**config.mk**
```make
export PLATFORM = ihp-sg13g2
export DESIGN_NAME = led_chase_monitor_flat
export DESIGN_NICKNAME = d
export VERILOG_FILES = /design/src/rtl/led_chase_monitor_if.sv /design/src/rtl/led_chase_monitor.sv /design/src/flat_wrapper.sv
export SDC_FILE = /design/constraint.sdc
export NUM_CORES = 1
export LEC_CHECK = 0
export BUFFER_PORTS_ARGS = -buffer_cell sg13g2_buf_4
export CAP_MARGIN = 5
export CORE_ASPECT_RATIO = 0.6
export CORE_UTILIZATION = 30
export CTS_CLUSTER_SIZE = 6
export DETAILED_ROUTE_END_ITERATION = 10
export SYNTH_ARGS = -nofsm -noshare
export SYNTH_HDL_FRONTEND = slang
export SYNTH_SLANG_ARGS = --single-unit
```
**constraint.sdc**
```tcl
create_clock -name clk -period 2.5 [get_ports clk]
set_input_delay 0.125 -clock clk [delete_from_list [all_inputs] [get_ports clk]]
set_output_delay 0.125 -clock clk [all_outputs]
set_load 0.01 [all_outputs]
```
**src/rtl/led_chase_monitor_if.sv**
```systemverilog
// led_chase_monitor_if: bus between an LED chase source and its monitor.
//   en, led            : monitor enable and observed LED bus (source -> monitor)
//   pos, step_pulse    : one-hot index and per-step pulse (monitor -> source)
//   period, freq_code,
//   freq_valid, locked : measured step period, its decode and the lock flag
//   err_pulse, err_cnt : per-error pulse and saturating error count
interface led_chase_monitor_if;
  logic        en;
  logic [7:0]  led;
  logic [2:0]  pos;
  logic        step_pulse;
  logic [31:0] period;
  logic [1:0]  freq_code;
  logic        freq_valid;
  logic        locked;
  logic        err_pulse;
  logic [15:0] err_cnt;
  modport master (
    output en, led,
    input  pos, step_pulse, period, freq_code, freq_valid, locked, err_pulse, err_cnt
  );
  modport slave (
    input  en, led,
    output pos, step_pulse, period, freq_code, freq_valid, locked, err_pulse, err_cnt
  );
endinterface

```
**src/rtl/led_chase_monitor.sv**
```systemverilog
// led_chase_monitor: measures and checks a one-hot rotating LED chase.
//   clk        : rising-edge clock
//   rst        : asynchronous active-high reset
//   bus        : led_chase_monitor_if.slave (en/led in, status out)
//   BASE_TICKS : step period in clk cycles for freq code 2'b00
//   LED_MON_ERRCNT_EN : when defined, err_cnt counts err_pulse (saturating);
//                       otherwise err_cnt is tied to zero
module led_chase_monitor #(
  parameter int unsigned BASE_TICKS = 10_000_000
) (
  input logic clk,
  input logic rst,
  led_chase_monitor_if.slave bus
);
  localparam logic [1:0] IDLE = 2'd0;
  localparam logic [1:0] SYNC = 2'd1;
  localparam logic [1:0] LOCK = 2'd2;
  localparam logic [31:0] B1  = 32'(BASE_TICKS);
  localparam logic [31:0] B2  = 32'(BASE_TICKS) * 32'd2;
  localparam logic [31:0] B5  = 32'(BASE_TICKS) * 32'd5;
  localparam logic [31:0] B10 = 32'(BASE_TICKS) * 32'd10;
  logic [1:0]  state, nxt;
  logic [7:0]  led_q;
  logic [31:0] cnt;
  logic [2:0]  idx;
  logic        chg, legal_val, legal_step, step, stall, err, dec_valid;
  logic [1:0]  dec_code;
  assign chg        = bus.led != led_q;
  assign legal_val  = bus.led != 8'h00 && (bus.led & (bus.led - 8'd1)) == 8'h00;
  assign legal_step = legal_val && (led_q == 8'h80 ? bus.led == 8'h01 : bus.led == led_q << 1);
  // a step arriving together with en falling is dropped
  assign step       = legal_step && bus.en;
  // cnt is the cycle count since the last change, so it is the candidate period
  assign stall      = !chg && {1'b0, cnt} > {1'b0, bus.period} + 33'd1;
  assign dec_valid  = cnt == B1 || cnt == B2 || cnt == B5 || cnt == B10;
  assign dec_code   = cnt == B2 ? 2'b01 : cnt == B5 ? 2'b10 : cnt == B10 ? 2'b11 : 2'b00;
  assign err        = bus.en && state != IDLE && (!legal_val || (chg && !legal_step) ||
                      (state == LOCK && ((step && cnt != bus.period) || stall)));
  assign bus.locked = state == LOCK;
  always_comb begin
    idx = 3'd0;
    for (int i = 0; i < 8; i++) idx = bus.led[i] ? 3'(i) : idx;
  end
  always_comb begin
    nxt = (!bus.en || err) ? IDLE : !step ? state : state == IDLE ? SYNC :
          (cnt == bus.period && dec_valid) ? LOCK : SYNC;
  end
  always_ff @(posedge clk or posedge rst) begin
    if (rst) begin
      state          <= IDLE;
      led_q          <= 8'h01;
      cnt            <= 32'd1;
      bus.pos        <= 3'd0;
      bus.period     <= 32'd0;
      bus.freq_code  <= 2'b00;
      bus.freq_valid <= 1'b0;
      bus.step_pulse <= 1'b0;
      bus.err_pulse  <= 1'b0;
    end else begin
      state          <= nxt;
      led_q          <= bus.led;
      cnt            <= chg ? 32'd1 : (&cnt ? cnt : cnt + 32'd1);
      bus.step_pulse <= step;
      bus.err_pulse  <= err;
      if (legal_val) bus.pos <= idx;
      if (step) begin
        bus.period     <= cnt;
        bus.freq_valid <= dec_valid;
        if (dec_valid) bus.freq_code <= dec_code;
      end
    end
  end
`ifdef LED_MON_ERRCNT_EN
  always_ff @(posedge clk or posedge rst) begin
    if (rst) bus.err_cnt <= 16'h0000;
    else if (err && !(&bus.err_cnt)) bus.err_cnt <= bus.err_cnt + 16'd1;
  end
`else
  assign bus.err_cnt = 16'h0000;
`endif
endmodule
```
**src/flat_wrapper.sv**
```systemverilog
// flat-port wrapper written by rule: the top's interface ports become plain ports
module led_chase_monitor_flat 
#(
  parameter int unsigned BASE_TICKS = 10_000_000
)
  (clk, rst, bus_en, bus_led, bus_pos, bus_step_pulse, bus_period, bus_freq_code, bus_freq_valid, bus_locked, bus_err_pulse, bus_err_cnt);
  led_chase_monitor_if bus_i ();
  input logic clk;
  input logic rst;
  input wire logic [$bits(bus_i.en)-1:0] bus_en;
  input wire logic [$bits(bus_i.led)-1:0] bus_led;
  output wire logic [$bits(bus_i.pos)-1:0] bus_pos;
  output wire logic [$bits(bus_i.step_pulse)-1:0] bus_step_pulse;
  output wire logic [$bits(bus_i.period)-1:0] bus_period;
  output wire logic [$bits(bus_i.freq_code)-1:0] bus_freq_code;
  output wire logic [$bits(bus_i.freq_valid)-1:0] bus_freq_valid;
  output wire logic [$bits(bus_i.locked)-1:0] bus_locked;
  output wire logic [$bits(bus_i.err_pulse)-1:0] bus_err_pulse;
  output wire logic [$bits(bus_i.err_cnt)-1:0] bus_err_cnt;
  assign bus_i.en = bus_en;
  assign bus_i.led = bus_led;
  assign bus_pos = bus_i.pos;
  assign bus_step_pulse = bus_i.step_pulse;
  assign bus_period = bus_i.period;
  assign bus_freq_code = bus_i.freq_code;
  assign bus_freq_valid = bus_i.freq_valid;
  assign bus_locked = bus_i.locked;
  assign bus_err_pulse = bus_i.err_pulse;
  assign bus_err_cnt = bus_i.err_cnt;
  led_chase_monitor #(.BASE_TICKS(BASE_TICKS)) u_core (.clk(clk), .rst(rst), .bus(bus_i));
endmodule
```
==> results.toml, run 1 <==
[floorplan]
rows = 40
tap_cells = 0
die_w_um = 290
core_area_um2 = 38500
dieArea_um2 = 54500
die_h_um = 188
initial_core_util = 0.304
pin_count = 68

[sta]
fin_worst_skew_ps = 5.80
period_minus_slack_ps = 2330
setup_violations = 0
worst_slew_pin_slew_ps = 410
rsz0062_at_grt = "false"
fmaxAchievable_ghz = 0.429
drv_fanout = 1
slew_violations = 0
slew_headroom = 0.837
fin_tns_setup_ps = 0
hold_violations = 0
setup_slack_ps = 171
final.period_utilization = 0.931

[route]
post_drt_wl_per_cell_um = 30.5
vias = 6272
finalWirelength_um = 29200
ant_nets = 0
wl_metal2_um = 12200
viasPerCell = 6.55
dr_wl_metal4_um = 689
drc = 0
dr.pass1.iters = 5
drt-initial-drc-count = 322
wl_metal3_um = 16200

[placement]
portBuffers = 51
hpwlAfterDp_um = 23700
place_congestion = 0.527
placed_cell_area_um2 = 12400
pre_cts_ws_ps = 103

[power_and_ir_drop]
pwr-share-clk = 0.431
seqPwrFrac = 0.536
leakage_nw = 1630
p_sw_frac = 0.162
pwr-share-comb = 0.033
p_sw_mw = 0.543
powerDensity_nw_per_um2 = 251
ir_drop_mv = 3.91
design_power_total_mw = 3.36
p_int_mw = 2.81

[clocking]
cts_tree = "done"
root_buffer = "buf_8"
clkTransAtPathRegs_ps = 30
h-tree-depth = 4
numCtsBuffers = 17
cts.sinks = 82
cts.path.max_buffers = 2
insertion_delay_ps = 300

[layout]
antenna_cells = 0
syn2layout_area_growth_pct = 14.5
drive_gt1_frac = 0.101
seq_area_um2 = 4020
fill_cells = 2517
final_util = 0.348
num-nets-final = 956
final_area_um2 = 13400
multi_input_area_um2 = 6430

[synth]
avgSynthCellArea_um2 = 13.8
ys_seq_area_frac = 0.343
synth_cell_types = 38
syn_inst = 847
synth_area_um2 = 11700
synth_warnings = 1
ys_seq_elements = 82
synth_flop_cell = "dfrbpq_1"

[global_route]
grt_usage = 0.0701
grt_pass1_wl_um = 44400
grt_overflow_total = 0
grt_pass1_vias = 6438
antenna_found_initial = 0
grt_max_degree = 17

[setup_path]
r2r-start = "u_core.bus.period[3]"
worstPathRequired_ps = 2680
critPathArrivalTime_ps = 2510
cp-end-kind = "flop"
crit_type = "flop to flop"
startpoint_type = "flop"
critical_path_peak_fanout = 7
startpoint = "u_core.bus.period[3]"

[job]
drv_cap = 0

[run_status]
status = "finished with violations"
violations = "fanout limit"

[hold_path]
min_path_type = "primary input to async pin"
stage by stage:
stage	cells	hold slack [ps]
after floorplan	862	157
after global placement	911	244
after detailed placement	911	245
after CTS	951	245
after global routing	957	227
final	957	235
metal layers:
layer	global-route usage	vias up	share of wire
Metal1	-	3160	-
Metal2	0.135	2937	0.42
Metal3	0.142	165	0.55
Metal4	0.000158	10	0.024
Metal5	0.000376	-	0.0037
Yosys cell counts, types with 29 or more instances:
library cell / count / area (um2)
buf_1: 87 / 631
dfrbpq_1: 82 / 4020
o21ai_1: 67 / 608
nand2_1: 66 / 479
a21oi_1: 61 / 553
inv_1: 49 / 267
nor2_1: 42 / 305
xnor2_1: 41 / 595
nor4_1: 37 / 403
nand4_1: 32 / 348
xor2_1: 30 / 435
nor3_1: 29 / 263
power by group through the flow:
stage | combinational [mW] | sequential, mW | clock [mW]
6_report | 0.109 | 1.80 | 1.45
5_1_grt | 0.120 | 1.80 | 1.52
4_1_cts | 0.109 | 1.80 | 1.46
3_5_place_dp | 0.100 | 1.82 | 0
3_3_place_gp | 0.0975 | 1.82 | 0
2_1_floorplan | 0.0574 | 1.82 | 0
final timing paths:
kind | cells after the start | to | slack [ps]
hold reg to reg | 2 | u_core.bus.freq_valid | 300
max in group asynchronous | 5 | u_core.bus.period[12] | 1550
hold / removal | 2 | u_core.bus.freq_valid | 230
min in group clk | 2 | u_core.bus.freq_valid | 300
setup reg to reg | 14 | u_core.state[0] | 170
setup / recovery | 14 | u_core.state[0] | 170
flip-flops by register name, indices dropped and copies added (netlist names):
signal,flops
u_core.led_q,8
u_core.bus.freq_valid,1
u_core.bus.period,32
u_core.bus.freq_code,2
u_core.cnt,32
u_core.bus.pos,3
u_core.bus.err_pulse,1
u_core.state,2
u_core.bus.step_pulse,1
cells by family (layout without fill, tap and decap cells):
logic type             count (synthesis)  count (layout)  synth area share
buffers and inverters                160             255             0.107
AO/OA/AOI/OAI                        170             170             0.147
AND/OR/NAND/NOR                      337             337             0.273
multiplexers                          26              26            0.0403
other                                  1              16          0.000620
XOR/XNOR                              71              71            0.0881
flip-flops                            82              82             0.343
critical path, cell delays in order (launching register included):
cell and delay, ps:
dfrbpq_1 240, and4_2 270, nand4_1 130, buf_2 140, nor4_1 180, buf_1 140, mux2_1 170, nor3_1 170
nor4_1 90, buf_1 100, nand3_1 60, and3_1 130, a21oi_2 90, o21ai_1 170, and2_1 120
final cells by class:
class	count	area share
multi-input cells	604	0.480
flip-flops and latches	82	0.300
repair buffers	175	0.130
clock buffers	17	0.0559
inverters	49	0.0199
tie cells	16	0.00867
clock inverters	14	0.00569
cell usage in the layout (no fill, tap or decap), types with 15 or more instances in the layout:
cell type  netlist  layout
nor2_1          42      42
nor4_1          37      37
nand2_1         66      66
nor3_1          29      29
xor2_1          30      30
xnor2_1         41      41
nor2b_1         15      15
a21oi_1         61      60
tielo            1      16
buf_16           1      16
nand2b_1        23      23
buf_4            3      51
buf_1           87     108
dfrbpq_1        82      80
inv_1           49      63
nand3_1         27      27
mux2_1          26      26
o21ai_1         67      67
nand4_1         32      32
a21o_1          15      15
what timing repair did:
item | in CTS | in global routing
hold buffers | 9 | 0
setup buffers | 0 | 6
endpoints found under the setup margin | 0 | 31
hold endpoints to repair | 10 | 0
resized for setup | 0 | 7
Note: power is estimated with default switching activity, not from simulation.
==> run 2, diff against run 1 <==
--- a/config.mk
+++ b/config.mk
@@ -11,6 +11,7 @@
 export CORE_UTILIZATION = 30
 export CTS_CLUSTER_SIZE = 6
 export DETAILED_ROUTE_END_ITERATION = 10
+export MAX_ROUTING_LAYER = Metal4
 export SYNTH_ARGS = -nofsm -noshare
 export SYNTH_HDL_FRONTEND = slang
 export SYNTH_SLANG_ARGS = --single-unit
==> results.toml, run 2 (synthesis results as in run 1) <==
[power_and_ir_drop]
p_int_mw = 2.81
seqPwrFrac = 0.536
p_sw_mw = 0.542
p_sw_frac = 0.161
leakage_nw = 1630
pwr-share-clk = 0.431
powerDensity_nw_per_um2 = 249
pwr-share-comb = 0.033
ir_drop_mv = 3.91

[global_route]
use_metal3 = 0.142
antenna_found_initial = 0
grt_pass1_vias = 6483
grt_pass1_wl_um = 44500
globalRoutemetal2Util = 0.137
busiest_layer = "Metal3"
grtUsagemetal4 = 0.000158
grt_max_degree = 17
grt_overflow_total = 0
grt_usage = 0.0971

[floorplan]
initial_core_util = 0.304
dieArea_um2 = 54500
die_w_um = 290
rows = 40
core_area_um2 = 38500
tap_cells = 0
pin_count = 68
die_h_um = 188

[hold_path]
min_path_type = "primary input to async pin"

[sta]
hold_violations = 0
slew_headroom = 0.836
fmaxAchievable_ghz = 0.413
slew_violations = 0
setup_violations = 0
drv_fanout = 1
fin_worst_skew_ps = 5.15
worst_slew_pin_slew_ps = 412
period_minus_slack_ps = 2420
whs_ps = 231
final.period_utilization = 0.970

[route]
vias = 6333
dr.pass1.iters = 5
viasPerCell = 6.57
post_drt_wl_per_cell_um = 30.6
drc = 0
finalWirelength_um = 29500
drt-initial-drc-count = 350
ant_nets = 0

[clocking]
root_buffer = "buf_8"
numCtsBuffers = 17
cts.sinks = 82
h-tree-depth = 4
insertion_delay_ps = 300
cts.path.max_buffers = 2
clkTransAtPathRegs_ps = 30
cts_tree = "done"

[layout]
seq_area_um2 = 4020
final_util = 0.350
drive_gt1_frac = 0.104
antenna_cells = 0
mostFrequentLayoutCells = "113 x buf_1, 82 x dfrbpq_1, 67 x o21ai_1, 66 x nand2_1, 63 x inv_1"
num-nets-final = 963
mostFrequentLayoutCell = "buf_1"
final_area_um2 = 13500
multi_input_area_um2 = 6450
fill_cells = 2512
syn2layout_area_growth_pct = 15.1
largestRegisters = "u_core.bus.period x32, u_core.cnt x32, u_core.led_q x8"

[setup_path]
crit_type = "flop to flop"
critPathArrivalTime_ps = 2610
startpoint_type = "flop"
cp-end-kind = "flop"
worstPathRequired_ps = 2690
critical_path_peak_fanout = 6

[job]
drv_cap = 0

[placement]
place_congestion = 0.655
hpwlAfterDp_um = 23700
portBuffers = 51
placed_cell_area_um2 = 12400

[run_status]
violations = "fanout limit"
status = "finished with violations"
[run 2: cell count changes in the layout (fill, tap and decap cells not counted)]
cell / delta
buf_1: +5
buf_2: +2
dfrbpq_1: +2
dfrbpq_2: -2
nor4_1: -2
nor4_2: +2
or2_1: -1
or2_2: +1
[run 2: routing by layer]
metal   up-vias  routed length (um)
Metal5        -                   0
Metal4        0                 749
Metal3      172               16300
Metal2     2988               12400
Metal1     3173                   -
[run 2: cell type report]
type	instances	area share
inverter	49	0.0198
clock inverter	14	0.00566
multi-input combinational	604	0.479
timing repair buffer	182	0.133
clock buffer	17	0.0556
tie	16	0.00862
sequential	82	0.298
[run 2: worst max-delay path, cell delays in order (launching register included)]
cell and delay, ps:
dfrbpq_1 250, and4_2 270, and4_2 250, buf_1 150, nand4_1 120, buf_2 120, buf_1 80, buf_1 70
buf_1 70, buf_1 70, buf_1 60, buf_1 70, nor3_1 100, or3_1 100, a221oi_1 70, and3_1 110
a21oi_2 130, o21ai_1 130, and2_1 100
[run 2: power by group through the flow]
stage	registers [mW]	logic, mW	clock network, mW
2_1_floorplan	1.82	0.0574	0
3_3_place_gp	1.82	0.0975	0
3_5_place_dp	1.82	0.100	0
4_1_cts	1.80	0.109	1.46
5_1_grt	1.80	0.120	1.52
6_report	1.80	0.110	1.45
[run 2: path summary, 6_finish.rpt]
path | start | to | slack, ps | depth (start not counted)
min reg2reg | u_core.bus.freq_code[0] | u_core.bus.freq_code[0] | 310 | 2
max in group asynchronous | rst | u_core.bus.period[12] | 1560 | 5
max reg2reg | u_core.bus.period[3] | u_core.state[0] | 80 | 18
min in group clk | u_core.bus.freq_code[0] | u_core.bus.freq_code[0] | 310 | 2
max | u_core.bus.period[3] | u_core.state[0] | 80 | 18
min | rst | u_core.bus.freq_valid | 230 | 2
[run 2: stage by stage]
step	std cells	power (mW)	setup slack (ps)	TNS (ps)
2_1_floorplan	862	1.88	208	0
3_3_place_gp	911	1.91	145	0
3_5_place_dp	911	1.92	103	0
4_1_cts	951	3.37	83.8	0
5_1_grt	964	3.44	-8.65	-15.5
6_report	964	3.36	76.1	0
[run 2: timing repair]
action                                  4_1_cts  5_1_grt
hold buffers                                  9        0
endpoints found under the setup margin        0       31
gates resized for setup                       0        9
setup buffers                                 0       13
endpoints found under the hold margin        10        0
